[src/rtl/key_entry_ctrl.sv]
// Keypad entry controller: debounces decoded key events, edits a 4-digit hex
// buffer, and time-multiplexes that buffer onto a 4-digit 7-segment display.
module key_entry_ctrl #(
    parameter logic [15:0] SCAN_DIV = 16'd26999,
    parameter logic [2:0]  DEB_CNT  = 3'd3
) (
    input  logic        clk,
    input  logic        nrst,
    input  logic        key_tick,
    input  logic        key_pushed,
    input  logic [3:0]  key_value,
    output logic [3:0]  dig,
    output logic [3:0]  hex,
    output logic [15:0] entry,
    output logic [2:0]  count,
    output logic [15:0] result,
    output logic        result_valid,
    output logic        overflow
);

    typedef enum logic [1:0] {IDLE, PRESS, HELD, REL} state_t;

    state_t      state_q, state_d;
    logic [3:0]  key_q, key_d;
    logic [2:0]  deb_q, deb_d;
    logic        fire;

    logic [15:0] entry_q, entry_d;
    logic [2:0]  count_q, count_d;
    logic [15:0] result_q, result_d;
    logic        rv_q, rv_d;
    logic        ov_q, ov_d;

    logic [15:0] scan_cnt_q, scan_cnt_d;
    logic [1:0]  idx_q, idx_d;
    logic [3:0]  dig_q, dig_d;
    logic [3:0]  hex_q, hex_d;

    // Debounce/hold FSM; fire marks the single accepting tick of a press.
    always_comb begin
        state_d = state_q;
        key_d   = key_q;
        deb_d   = deb_q;
        fire    = 1'b0;
        if (key_tick) begin
            case (state_q)
                IDLE: begin
                    if (key_pushed) begin
                        key_d = key_value;
                        deb_d = 3'd1;
                        if (DEB_CNT <= 3'd1) begin
                            fire    = 1'b1;
                            state_d = HELD;
                        end else begin
                            state_d = PRESS;
                        end
                    end
                end
                PRESS: begin
                    if (!key_pushed) begin
                        state_d = IDLE;
                    end else if (key_value != key_q) begin
                        key_d = key_value;
                        deb_d = 3'd1;
                    end else begin
                        deb_d = deb_q + 3'd1;
                        if (deb_d >= DEB_CNT) begin
                            fire    = 1'b1;
                            state_d = HELD;
                        end
                    end
                end
                HELD: begin
                    if (!key_pushed) begin
                        deb_d   = 3'd1;
                        state_d = (DEB_CNT <= 3'd1) ? IDLE : REL;
                    end
                end
                REL: begin
                    if (key_pushed) begin
                        state_d = HELD;
                    end else begin
                        deb_d = deb_q + 3'd1;
                        if (deb_d >= DEB_CNT) state_d = IDLE;
                    end
                end
                default: state_d = IDLE;
            endcase
        end
    end

    // Edit commands; key_d holds the accepted key on the firing cycle.
    always_comb begin
        entry_d  = entry_q;
        count_d  = count_q;
        result_d = result_q;
        rv_d     = 1'b0;
        ov_d     = 1'b0;
        if (fire) begin
            if (key_d <= 4'h9) begin
                if (count_q < 3'd4) begin
                    entry_d = {entry_q[11:0], key_d};
                    count_d = count_q + 3'd1;
                end else begin
                    ov_d = 1'b1;
                end
            end else begin
                case (key_d)
                    4'hC: begin
                        entry_d = 16'h0;
                        count_d = 3'd0;
                    end
                    4'hE: begin
                        if (count_q != 3'd0) begin
                            entry_d = {4'h0, entry_q[15:4]};
                            count_d = count_q - 3'd1;
                        end
                    end
                    4'hF: begin
                        if (count_q != 3'd0) begin
                            result_d = entry_q;
                            rv_d     = 1'b1;
                            entry_d  = 16'h0;
                            count_d  = 3'd0;
                        end
                    end
                    default: ;
                endcase
            end
        end
    end

    // Display scan: digit0 is never blanked so an empty buffer reads "0".
    always_comb begin
        scan_cnt_d = scan_cnt_q + 16'd1;
        idx_d      = idx_q;
        dig_d      = dig_q;
        hex_d      = hex_q;
        if (scan_cnt_q == SCAN_DIV) begin
            scan_cnt_d = 16'd0;
            idx_d      = idx_q + 2'd1;
            hex_d      = entry_q[{idx_d, 2'b00} +: 4];
            if (({1'b0, idx_d} >= count_q) && (idx_d != 2'd0))
                dig_d = 4'b1111;
            else
                dig_d = ~(4'b0001 << idx_d);
        end
    end

    always_ff @(posedge clk or negedge nrst) begin
        if (!nrst) begin
            state_q    <= IDLE;
            key_q      <= 4'h0;
            deb_q      <= 3'd0;
            entry_q    <= 16'h0;
            count_q    <= 3'd0;
            result_q   <= 16'h0;
            rv_q       <= 1'b0;
            ov_q       <= 1'b0;
            scan_cnt_q <= 16'd0;
            idx_q      <= 2'd0;
            dig_q      <= 4'b1110;
            hex_q      <= 4'h0;
        end else begin
            state_q    <= state_d;
            key_q      <= key_d;
            deb_q      <= deb_d;
            entry_q    <= entry_d;
            count_q    <= count_d;
            result_q   <= result_d;
            rv_q       <= rv_d;
            ov_q       <= ov_d;
            scan_cnt_q <= scan_cnt_d;
            idx_q      <= idx_d;
            dig_q      <= dig_d;
            hex_q      <= hex_d;
        end
    end

    assign dig          = dig_q;
    assign hex          = hex_q;
    assign entry        = entry_q;
    assign count        = count_q;
    assign result       = result_q;
    assign result_valid = rv_q;
    assign overflow     = ov_q;

endmodule

[config.mk]
export PLATFORM = asap7
export DESIGN_NAME = key_entry_ctrl
export DESIGN_NICKNAME = d
export VERILOG_FILES = /design/src/rtl/key_entry_ctrl.sv
export SDC_FILE = /design/constraint.sdc
export NUM_CORES = 1
export LEC_CHECK = 0
export ABC_AREA = 1
export BUFFER_PORTS_ARGS = -buffer_cell BUFx2_ASAP7_75t_R
export CORE_ASPECT_RATIO = 1.25
export CORE_MARGIN = 1
export CORE_UTILIZATION = 40
export CORNER = TC
export DETAILED_ROUTE_END_ITERATION = 10
export PLACE_DENSITY = 0.65
export SYNTH_ARGS = -nofsm -noshare
export SYNTH_HDL_FRONTEND = slang
export SYNTH_SLANG_ARGS = --single-unit
[constraint.sdc]
# times in ps, capacitances in fF
create_clock -name clk -period 720 [get_ports clk]
set_input_delay 72 -clock clk [delete_from_list [all_inputs] [get_ports clk]]
set_output_delay 72 -clock clk [all_outputs]
set_load 0.5 [all_outputs]
* Yosys cells after proc, flatten, opt, wreduce, memory -nomap -nowiden *
Index checks and enable logic that the tools add are counted.

storage, ports and cells
  output and inout port bits = 45
  logic and storage cells = 95
  register bits = 72
  bits of input ports = 8

operators by class
  magnitude comparators = 4
  shift operators = 2
  add/subtract/negate cells = 5
  eq/ne operators = 18
  multiplexer cells = 43
  reduce and logical (&&, ||, !) cells = 9
  bitwise logic cells = 2

operators with widths
  operator                 number
  $mux W16                 5
  $pmux W16 S3             1
  $mux W3                  9
  $mux W4                  5
  $add A16 B1 Y16 const B  1
  $eq A16 B15 Y1 const B   1
  $shiftx A16 B5 Y4        1
  $ne A3 B3 Y1 const B     5
  $mux W2                  7
  $eq A4 B4 Y1 const B     3
  $mux W1                  12
  $pmux W3 S4              1
  $reduce_and A5 Y1        2
  $pmux W3 S3              1
  $ne A2 B2 Y1 const B     4
  $pmux W2 S4              1
  $pmux W4 S2              1
  $add A3 B1 Y3 const B    2
  $reduce_and A6 Y1        1
  $eq A2 B2 Y1 const B     2
  $le A4 B4 Y1 const B     1
  $ne A4 B4 Y1             1
  $not A4 Y4               1
  $reduce_and A4 Y1        1
  other kinds (14)         14

* Logic depth before layout (Yosys ltp) *
Gate-level depths: netlist (run 1).

  depth after elaboration = 9
  gate-level depth with buffers = 11
  depth with buffers taken out = 9

* Worst setup path after synthesis (run 1) *
Ideal clock, no wire load.

  path type = register to register
  start = register state_q[1]
  end = register entry_q[10], in the netlist entry[10]
  arrival time = 288.5 ps
  data required time = 695.8 ps
  stages on the path, launching flop included = 11
  slack = 407.3 ps
  path through = DFFASRHQNx1 BUFx6f NAND2x2 OAI21x1 OAI21x1 AOI21x1 OAI21x1 BUFx3 BUFx2 OAI21x1 OAI21x1

on the way
  word-level cells in the longest chain between the ends = 6

ends and longest elaborated chain
  element                                                                RTL line  source
  from (decl)                                                            23        state_t state_q, state_d;
  from (signal assigned)                                                 165       state_q <= state_d;
  $eq A2 B1 Y1 / $logic_not A2 Y1 (equally long branches)                46        case (state_q)
  $pmux W4 S2                                                            46
  $mux W4                                                                45        if (key_tick) begin
  $le A4 B4 Y1 / $eq A4 B4 Y1 (equally long branches)                    100, 108
  $ne A3 B3 Y1 (no source line) (tied with other cells)                  -
  $reduce_and A5 Y1 (no source line) / $mux W16 (equally long branches)  -
  to (signal assigned)                                                   168       entry_q <= entry_d;
  to (decl)                                                              28        logic [15:0] entry_q, entry_d;

Parallel ways exist; a longest one is shown, timed or not.
A chain may end at the register's enable or synchronous reset.

* Worst setup path in the final report (run 1) *
  start = register state_q[1]
  end = register entry_q[7], in the netlist entry[7]

on the way
  word-level cells in the longest chain between the ends = 6

ends and longest elaborated chain
  element                                                                RTL line  source
  $eq A2 B1 Y1 / $logic_not A2 Y1 (equally long branches)                46
  $pmux W4 S2 (*)                                                        46
  $mux W4 (*)                                                            45
  via key_d[1]                                                           24        logic [3:0] key_q, key_d;
  $le A4 B4 Y1 / $eq A4 B4 Y1 (equally long branches)                    100, 108
  $ne A3 B3 Y1 (no source line) (tied with other cells)                  -
  $reduce_and A5 Y1 (no source line) / $mux W16 (equally long branches)  -

Mark *: on every way through the listed nets, which the timed path passes. The rest lies on a longest branch.

==> run_results.csv, run 1 <==
group,metric,value,unit
grt,grt_overflow,0,
clocking,cts_tree,"built",
cells_and_area,layout-drive-gt1-share,18.9,%
floorplanning,io-pin-count,53,
drt,wl,1.19,mm
drt,route.m3.wl,648,um
cells_and_area,antenna-diode-count,0,
sta,final-setup-viol-count,0,
pwr,vdd_drop_max,0.00175,V
sta,finClkSkew,4.07,ps
synthesis,synth_top_area_share,44.0,%
drt,wire_per_inst,1.80,um
drt,vias_per_cell,6.28,
drt,routedLengthm2,426,um
cells_and_area,fillers,795,
clocking,post_cts_resized,0,
clocking,clock_sinks,72,
grt,first_global_vias,3867,
synthesis,seq_area_frac_synth,44.0,%
setup_path,cp_max_fo,19,
synthesis,synth_top_cell_by_area,"DFFASRHQNx1",
min_path,hold_path.class,"primary input to asynchronous set/reset pin",
setup_path,r2r_setup_slack,238,ps
synthesis,synth.top_cells.by_area,"DFFASRHQNx1, OAI21x1, INVx1",
pwr,p_per_area,4260,nW/um2
setup_path,cp.required,776,ps
clocking,cts.clk_slew.worst_paths,24,ps
clocking,htreeDepth,3,
grt,grt_pass1_wl,1.93,mm
run_status,outcome,"finished, final reports clean",
cells_and_area,area_growth,16.5,%
clocking,cts_hold_buf,0,
sta,hold_viol_final,0,
clocking,cts_max_path_buffers,2,
drt,wl_m4,75,um
synthesis,synth_seq_cells,72,
floorplanning,start_util,40.7,%
drt,dr.pass1.iters,3,
sta,rsz0062_at_grt,"false",
grt,grt_max_degree,47,
floorplanning,rows,51,
synthesis,yosysUniqueCellTypes,28,
setup_path,rr_endpoint,"entry[7]",
drt,ant_nets,0,
setup_path,rr_startpoint,"state_q[1]",
setup_path,cp.arrival,539,ps
sta,slew_viol_final,0,
floorplanning,design.core.area,152,um2
placed_design,place_hpwl,933,um
placed_design,place.gp.congestion,0.533,
placed_design,io_buffer_count,52,
sta,min_period,482,ps
sta,tns,0,ps
setup_path,crit_path_end_kind,"flip-flop",
drt,drt-initial-drc-count,72,
job,maxCapViolCount,0,
drt,via_count,4165,
placed_design,dpl.cell_count,647,
synthesis,ys.warnings.count,1,
clocking,cts_setup_buffers,0,
setup_path,cp-start-kind,"flip-flop",
drt,drc_errors,0,
sta,max_slew_margin,28.6,%
placed_design,pre_cts_ws,244,ps
synthesis,syn_area,62.0,um2
clocking,cts_root_buf,"BUFx4",
floorplanning,die_width,13.1,um
sta,fmax,2070,MHz
synthesis,syn_area_per_cell,0.142,um2
sta,fin_crit_sh,67.0,%
clocking,insertion_delay,64,ps
pwr,power.leakage,0.0537,uW
sta,tightest_slew,229,ps
grt,grt_usage,7.25,%
setup_path,worst-setup-path-type,"flip-flop to flip-flop",
cells_and_area,layout.nets,564,
cells_and_area,finalNonFillerCells,663,
clocking,numCtsBuffers,9,
floorplanning,die_y,15.9,um
synthesis,synth_cells,436,
setup_path,ff2ff_path_depth,6,
floorplanning,die-area,209,um2
sta,layout_setup_ws,238,ps
kinds of logic (layout without fill, tap and decap cells):
group	after synthesis	in the layout	share of synthesized area, %
AOI/OAI and AO/OA	149	149	27.5
other	1	72	0.0706
and+or+nand+nor	96	96	14.8
xor gates and xnor gates	19	19	4.92
DFF	72	72	44.0
buffers and inverters	99	153	8.68
power by group:
group	leakage, uW	internal, uW	switching (uW)
registers	0.0117	93.9	13.4
logic	0.0396	36.2	75.5
clock network	0.00245	45.1	43.2
total	0.0537	175	132
how the worst max path moves through the flow:
stage                      to  startpoint  slack [ps]  cells after the start
floorplan           entry[10]  state_q[1]         407                     10
global placement     count[0]  key_pushed         250                      8
detailed placement   entry[7]  key_pushed         244                      8
CTS                  entry[5]  state_q[1]         243                      6
global route         entry[5]  state_q[1]         219                      6
finish               entry[7]  state_q[1]         238                      6
cell usage in the layout, fill, tap and decap left out:
| master | count |
|---|---|
| OR3x1 | 5 |
| NOR2x1 | 37 |
| TIEHIx1 | 72 |
| AND5x1 | 1 |
| AOI21x1 | 13 |
| NAND2x2 | 3 |
| INVx4 | 2 |
| NAND2x1 | 33 |
| AOI22x1 | 17 |
| AO21x1 | 27 |
| INVx1 | 82 |
| OR4x1 | 1 |
| AND3x1 | 4 |
| INVx2 | 2 |
| NAND3x1 | 4 |
| BUFx10 | 2 |
| XOR2x2 | 18 |
| BUFx3 | 1 |
| OAI22x1 | 1 |
| INVx3 | 1 |
| XNOR2x2 | 1 |
| OAI21x1 | 83 |
| AND2x2 | 4 |
| BUFx4 | 9 |
| AND4x1 | 3 |
| OA211x2 | 5 |
| DFFASRHQNx1 | 72 |
| BUFx2 | 52 |
| NAND3x2 | 1 |
| BUFx8 | 2 |
| OA21x2 | 3 |
critical path, cell delays in order, from the launching register on:
cell and delay (ps):
DFFASRHQNx1 93, NAND3x2 51, OAI21x1 38, OAI21x1 108, AOI21x1 122, OAI21x1 36, OAI21x1 18
registers in the layout, summed over array words and instances (netlist names):
name and flops:
dig 4, entry 16, state_q 2, scan_cnt_q 16, deb_q 3, idx_q 2, key_q 4, count 3
result_valid 1, hex 4, result 16, overflow 1
routing by layer:
layer,track usage [%],part of all wire (%)
M2,15.0,36
M3,15.7,54
M4,1.93,6.3
M5,2.53,3.7
M6,0,0
M7,0,0
per-stage QoR:
stage | power [uW] | cell area, um2 | utilization, % | hold slack (ps)
4_1_cts | 309 | 72.2 | 47.4 | 24.2
6_report | 307 | 72.2 | 47.4 | 23.5
2_1_floorplan | 214 | 65.1 | - | 45.3
3_3_place_gp | 221 | 70.3 | 46.1 | 52.5
3_5_place_dp | 222 | 70.3 | 46.1 | 53.3
5_1_grt | 319 | 72.2 | 47.4 | 23.2
cell type report:
class,count,area (um2),share of cell area (%)
timing repair buffer,53,3.88,5.37
multi-input combinational,264,29.3,40.5
clock buffer,13,1.68,2.32
clock inverter,3,0.248,0.343
tie,72,3.15,4.36
sequential,72,27.3,37.8
inverter,84,3.70,5.13
tap,102,2.97,4.12
synthesized netlist by cell type:
cell type / number
OAI21x1: 83
INVx1: 82
DFFASRHQNx1: 72
NOR2x1: 37
NAND2x1: 33
AO21x1: 27
XOR2x2: 18
AOI22x1: 17
AOI21x1: 13
BUFx2: 7
BUFx6f: 5
OA211x2: 5
OR3x1: 5
AND2x2: 4
AND3x1: 4
NAND3x1: 4
AND4x1: 3
NAND2x2: 3
OA21x2: 3
BUFx3: 2
INVx2: 2
AND5x1: 1
BUFx12f: 1
NAND3x2: 1
OAI22x1: 1
OR4x1: 1
TIEHIx1: 1
XNOR2x2: 1
Note: power is estimated with default switching activity, not from simulation.
==> run 2: changes to the inputs <==
==> constraint.sdc (replaced) <==
# times in ps, capacitances in fF
create_clock -name clk -period 450 [get_ports clk]
set_input_delay 45 -clock clk [delete_from_list [all_inputs] [get_ports clk]]
set_output_delay 45 -clock clk [all_outputs]
set_load 0.5 [all_outputs]
==> run 2 against run 1 <==
Global-route usage rose by 0.17 points. Largest cell class unchanged. Non-clock buffer count increased by 4. Worst setup slack lost 170 ps. Clock skew shrank 0.21 ps. Clock-buffer cell count up 1. Total power is 56% higher. Highest routed layer unchanged. Hold slack worse by 10 ps. Flip-flop and latch count is the same. Combinational power grew 63%. First-iteration DRC count is 4.2% higher. Final area up 0.10%.
==> run_results.csv, run 2 (synthesis gave the netlist of run 1 again) <==
group,metric,value,unit
clocking,cts_root_buf,"BUFx4",
clocking,cts_tree,"built",
cells_and_area,fillers,810,
cells_and_area,layout-drive-gt1-share,19.5,%
clocking,numCtsBuffers,9,
floorplanning,design.core.area,152,um2
clocking,cts_hold_buf,0,
grt,grt_pass1_wl,1.98,mm
setup_path,critPathSlowestCell,"DFFASRHQNx1",
sta,finClkSkew,3.85,ps
clocking,cts_max_path_buffers,2,
drt,drc_errors,0,
placed_design,dpl.cell_count,651,
drt,drt-initial-drc-count,75,
floorplanning,rows,51,
setup_path,cp.arrival,437,ps
clocking,clock_sinks,72,
cells_and_area,post-route-util,47.4,%
drt,vias_per_cell,6.39,
clocking,post_cts_resized,0,
sta,max_slew_margin,32.2,%
drt,wire_per_inst,1.81,um
setup_path,slowest_delay,92,ps
floorplanning,die_width,13.1,um
cells_and_area,finalNonFillerCells,667,
drt,dr.pass1.iters,4,
sta,tightest_slew,217,ps
sta,min_period,382,ps
clocking,cts_setup_buffers,0,
grt,first_global_vias,3957,
placed_design,place_hpwl,922,um
pwr,power.leakage,0.0539,uW
cells_and_area,antenna-diode-count,0,
sta,hold_viol_final,0,
setup_path,crit_path_end_kind,"flip-flop",
sta,fmax,2620,MHz
floorplanning,die_y,15.9,um
grt,grt_usage,7.42,%
grt,grt_max_degree,47,
drt,via_count,4263,
setup_path,cp-start-kind,"flip-flop",
clocking,insertion_delay,64,ps
drt,wl,1.21,mm
drt,route.m3.wl,652,um
setup_path,crit_chain,"NAND3x2 -> NOR2x1 -> NAND2x1 -> INVx1 -> NAND2x1 -> NOR2x1 -> NAND2x2 -> OAI21x1",
pwr,vdd_drop_max,0.00217,V
clocking,htreeDepth,3,
cells_and_area,final_cell_mix,"OAI21x1, INVx1, DFFASRHQNx1, TIEHIx1, BUFx2",
min_path,hold_path.class,"primary input to flip-flop",
cells_and_area,area_growth,16.6,%
sta,final-setup-viol-count,0,
pwr,p_per_area,6650,nW/um2
sta,tns,0,ps
floorplanning,die-area,209,um2
placed_design,place.gp.congestion,0.538,
setup_path,cp_max_fo,17,
clocking,cts.clk_slew.worst_paths,22,ps
drt,ant_nets,0,
drt,maxUsedRoutingLayer,"M5",
sta,fin_crit_sh,84.9,%
drt,routedLengthm2,440,um
grt,grt_overflow,0,
placed_design,io_buffer_count,52,
drt,wl_m4,77,um
setup_path,cp.required,506,ps
sta,slew_viol_final,0,
run_status,outcome,"finished, final reports clean",
cells_and_area,final_common_cell,"OAI21x1",
floorplanning,start_util,40.7,%
cells_and_area,layout.nets,568,
job,maxCapViolCount,0,
setup_path,worst-setup-path-type,"flip-flop to flip-flop",
sta,rsz0062_at_grt,"false",
floorplanning,io-pin-count,53,
==> run 2: cell types whose count changed in the layout (fill, tap and decap cells not counted), sizes merged <==
| cell | change |
|---|---|
| INV | -1 |
| BUF | +5 |
==> run 2: routing by layer <==
metal | GRT usage [%] | vias to the layer above
M7 | 0 | -
M6 | 0 | 0
M5 | 2.49 | 0
M4 | 1.92 | 45
M3 | 16.1 | 200
M2 | 15.5 | 2435
M1 | - | 1583
==> run 2: stage by stage <==
step                      power, uW  setup slack, ps  hold WS (ps)  instance area (um2)
after global placement          357             78.6          52.2                 70.6
after detailed placement        360             73.8          53.3                 70.6
final                           481             68.1          13.0                 72.3
after global routing            500             48.9          10.4                 72.3
after floorplan                 342              137          18.3                 65.1
after CTS                       483             69.8          10.9                 72.3
==> run 2: power by group <==
part,switching [uW],total [uW],internal (uW)
registers,21.0,171,150
logic,122,183,60.9
clock network,66.8,126,59.1
total,210,481,270
==> run 2: critical path, delay by kind of cell, from the launching register on <==
family                 cells  cell delay (ps)
AO/OA/AOI/OAI              1               19
buffers and inverters      1               13
flip-flops                 1               92
AND/OR/NAND/NOR            6              242
==> run 2: area by class of cell <==
type,instances,area (um2),share of cell area (%)
multi-input cells,264,29.3,40.5
flip-flops and latches,72,27.3,37.8
repair buffers,57,4.23,5.85
inverters,84,3.70,5.12
tie cells,72,3.15,4.36
well taps,102,2.97,4.12
clock buffers,14,1.49,2.06
clock inverters,2,0.160,0.222
==> run 2: worst paths after layout <==
path | cells past startpoint | end | slack, ps | start
worst max-delay path | 8 | result[1] | 68 | state_q[1]
worst min-delay path | 3 | key_q[0] | 13 | key_value[0]
worst max register to register | 8 | result[1] | 68 | state_q[1]
worst min register to register | 1 | result[0] | 52 | entry[0]
max in group asynchronous | 2 | state_q[1] | 300 | nrst
min in group asynchronous | 1 | hex[1] | 19 | nrst
==> run 3: changes to the inputs <==
--- a/config.mk
+++ b/config.mk
@@ -5,7 +5,7 @@
 export SDC_FILE = /design/constraint.sdc
 export NUM_CORES = 1
 export LEC_CHECK = 0
-export ABC_AREA = 1
+export ABC_AREA = 0
 export BUFFER_PORTS_ARGS = -buffer_cell BUFx2_ASAP7_75t_R
 export CORE_ASPECT_RATIO = 1.25
 export CORE_MARGIN = 1
==> constraint.sdc (replaced) <==
# times in ps, capacitances in fF
create_clock -name clk -period 365 [get_ports clk]
set_input_delay 36.5 -clock clk [delete_from_list [all_inputs] [get_ports clk]]
set_output_delay 36.5 -clock clk [all_outputs]
set_load 0.5 [all_outputs]
==> run 3 against run 2 <==
Combinational power rose by 66%. Routed wire length fell by 14%. Die area fell by 9.5%. Area after synthesis fell by 11%. Clock skew rose by 0.50 ps. Total power rose by 49%. Maximum frequency rose by 6.5%. Largest power group unchanged.
==> run_results.csv, run 3 <==
group,metric,value,unit
floorplanning,rows,48,
drt,wl,1.05,mm
setup_path,rr_startpoint,"key_q[0]",
setup_path,ff2ff_path_depth,7,
min_path,min_to,"state_q[1]",
setup_path,crit_path_end_kind,"flip-flop",
cells_and_area,layout-drive-gt1-share,31.3,%
drt,vias_per_cell,6.32,
setup_path,cp-start-kind,"flip-flop",
placed_design,place.gp.congestion,0.538,
setup_path,crit_chain,"XNOR2x2 -> OR4x1 -> OR3x1 -> OR5x1 -> BUFx6f -> NAND2x1 -> OA21x2",
synthesis,synth_most_common_cell,"DFFASRHQNx1",
drt,dr.pass1.iters,3,
synthesis,yosysUniqueCellTypes,34,
floorplanning,start_util,40.6,%
synthesis,seq_area_frac_synth,49.5,%
floorplanning,die_width,12.5,um
pwr,p_per_area,10800,nW/um2
floorplanning,io-pin-count,53,
run_status,outcome,"finished, final reports clean",
min_path,hold_path.class,"primary input to flip-flop",
drt,drt-initial-drc-count,81,
synthesis,synth_seq_cells,72,
setup_path,critPathSlowestCell,"DFFASRHQNx1",
sta,max_slew_margin,51.5,%
setup_path,r2r_setup_slack,6,ps
sta,finClkSkew,4.36,ps
drt,ant_nets,0,
cells_and_area,final_cell_mix,"DFFASRHQNx1, TIEHIx1, BUFx2",
cells_and_area,multi_input_area,23.9,um2
clocking,cts_tree,"built",
clocking,cts.clk_slew.worst_paths,22,ps
synthesis,syn_area_per_cell,0.148,um2
floorplanning,die_y,15.1,um
setup_path,rr_endpoint,"result[0]",
floorplanning,design.core.area,136,um2
clocking,cts_root_buf,"BUFx4",
synthesis,synth.top_cells.by_area,"DFFASRHQNx1, OA21x2, NAND2x1",
drt,drc_errors,0,
grt,first_global_vias,3408,
grt,grt_usage,6.97,%
synthesis,ys.warnings.count,1,
cells_and_area,layout.nets,512,
sta,fmax,2790,MHz
drt,via_count,3815,
sta,rsz0062_at_grt,"false",
clocking,cts_max_path_buffers,2,
synthesis,synth_top_cell_by_area,"DFFASRHQNx1",
synthesis,synthArstFlopShare,100,%
synthesis,synth_cells,374,
clocking,htreeDepth,3,
floorplanning,die-area,189,um2
min_path,hold_path_depth,2,
setup_path,slowest_delay,70,ps
setup_path,cp.required,409,ps
clocking,numCtsBuffers,9,
cells_and_area,fillers,718,
sta,slew_viol_final,0,
synthesis,synth_top_area_share,49.5,%
sta,fin_crit_sh,98.3,%
sta,min_period,359,ps
cells_and_area,antenna-diode-count,0,
setup_path,cp_max_fo,32,
grt,grt_max_degree,54,
job,maxCapViolCount,0,
placed_design,io_buffer_count,52,
cells_and_area,seqCellArea,27.3,um2
synthesis,synth_top_flop_cell,"DFFASRHQNx1",
placed_design,place_hpwl,796,um
drt,wire_per_inst,1.73,um
sta,tns,0,ps
sta,hold_viol_final,0,
grt,grt_overflow,0,
clocking,clock_sinks,72,
setup_path,worst-setup-path-type,"flip-flop to flip-flop",
grt,grt_pass1_wl,1.68,mm
pwr,vdd_drop_max,0.00390,V
placed_design,dpl.cell_count,586,
synthesis,syn_area,55.2,um2
cells_and_area,area_growth,19.7,%
clocking,insertion_delay,62,ps
synthesis,synth_common_cells,"DFFASRHQNx1, INVx1, NAND2x1",
setup_path,cp.arrival,403,ps
sta,final-setup-viol-count,0,
min_path,min_from,"key_pushed",
pwr,power.leakage,0.0525,uW
clocking,post_cts_resized,0,
cells_and_area,finalNonFillerCells,604,
sta,tightest_slew,155,ps
==> run 3: through the flow <==
| stage | total power [uW] | hold slack, ps | setup WS, ps | utilization, % | instance area [um2] |
|---|---|---|---|---|---|
| floorplan | 510 | 9.83 | 16.7 | - | 58.3 |
| global placement | 570 | 52.7 | 24.4 | 47.4 | 64.3 |
| detailed placement | 574 | 52.9 | 19.8 | 47.4 | 64.3 |
| CTS | 717 | 5.75 | 13.6 | 48.6 | 66.0 |
| global route | 743 | 3.16 | 1.17 | 48.6 | 66.0 |
| finish | 714 | 6.77 | 6.33 | 48.6 | 66.0 |
==> run 3: layout make-up <==
| cell class | instances | share of cell area (%) |
|---|---|---|
| flip-flops and latches | 72 | 41.3 |
| multi-input cells | 228 | 36.1 |
| repair buffers | 64 | 7.44 |
| tie cells | 72 | 4.77 |
| well taps | 96 | 4.24 |
| inverters | 57 | 3.80 |
| clock buffers | 13 | 2.03 |
| clock inverters | 2 | 0.265 |
==> run 3: worst max-delay path by stage <==
stage	startpoint	end	slack, ps	cells past startpoint
global placement	key_q[1]	result[1]	24	7
CTS	key_q[0]	result[0]	14	7
finish	key_q[0]	result[0]	6	7
global route	key_q[0]	result[15]	1	7
detailed placement	key_q[0]	result[0]	20	7
floorplan	scan_cnt_q[0]	scan_cnt_q[15]	17	6
==> run 3: timing repair <==
action                     in CTS  in global routing
setup endpoints to repair       0                  0
setup buffers                   0                  0
hold buffers                    3                  0
hold endpoints to repair       16                  0
==> run 3: logic make-up after synthesis <==
logic type / Yosys count / synth area share (%)
other: 1 / 0.0793
XOR/XNOR: 15 / 4.36
AND/OR/NAND/NOR: 112 / 19.2
buffers and inverters: 73 / 7.21
flip-flops: 72 / 49.5
AO/OA/AOI/OAI: 101 / 19.7
==> run 3: worst max-delay path, delay by kind of cell, from the launching register on <==
family / cells / cell delay, ps
compound gates: 1 / 24
xor+xnor: 1 / 41
buf+inv: 1 / 28
flops: 1 / 70
simple gates: 4 / 161
==> run 3: power by group <==
group	total [uW]	switching (uW)	internal, uW	leakage (uW)
clock network	146	79.3	66.6	0.00179
logic	304	160	143	0.0385
registers	265	38.2	227	0.0122
==> run 3: metal layers <==
metal	GRT usage [%]	vias up	routed length, um
M7	0	-	0
M6	0	0	0
M5	2.05	0	29
M4	2.05	38	86
M3	14.1	173	547
M2	15.9	2163	382
M1	-	1441	-
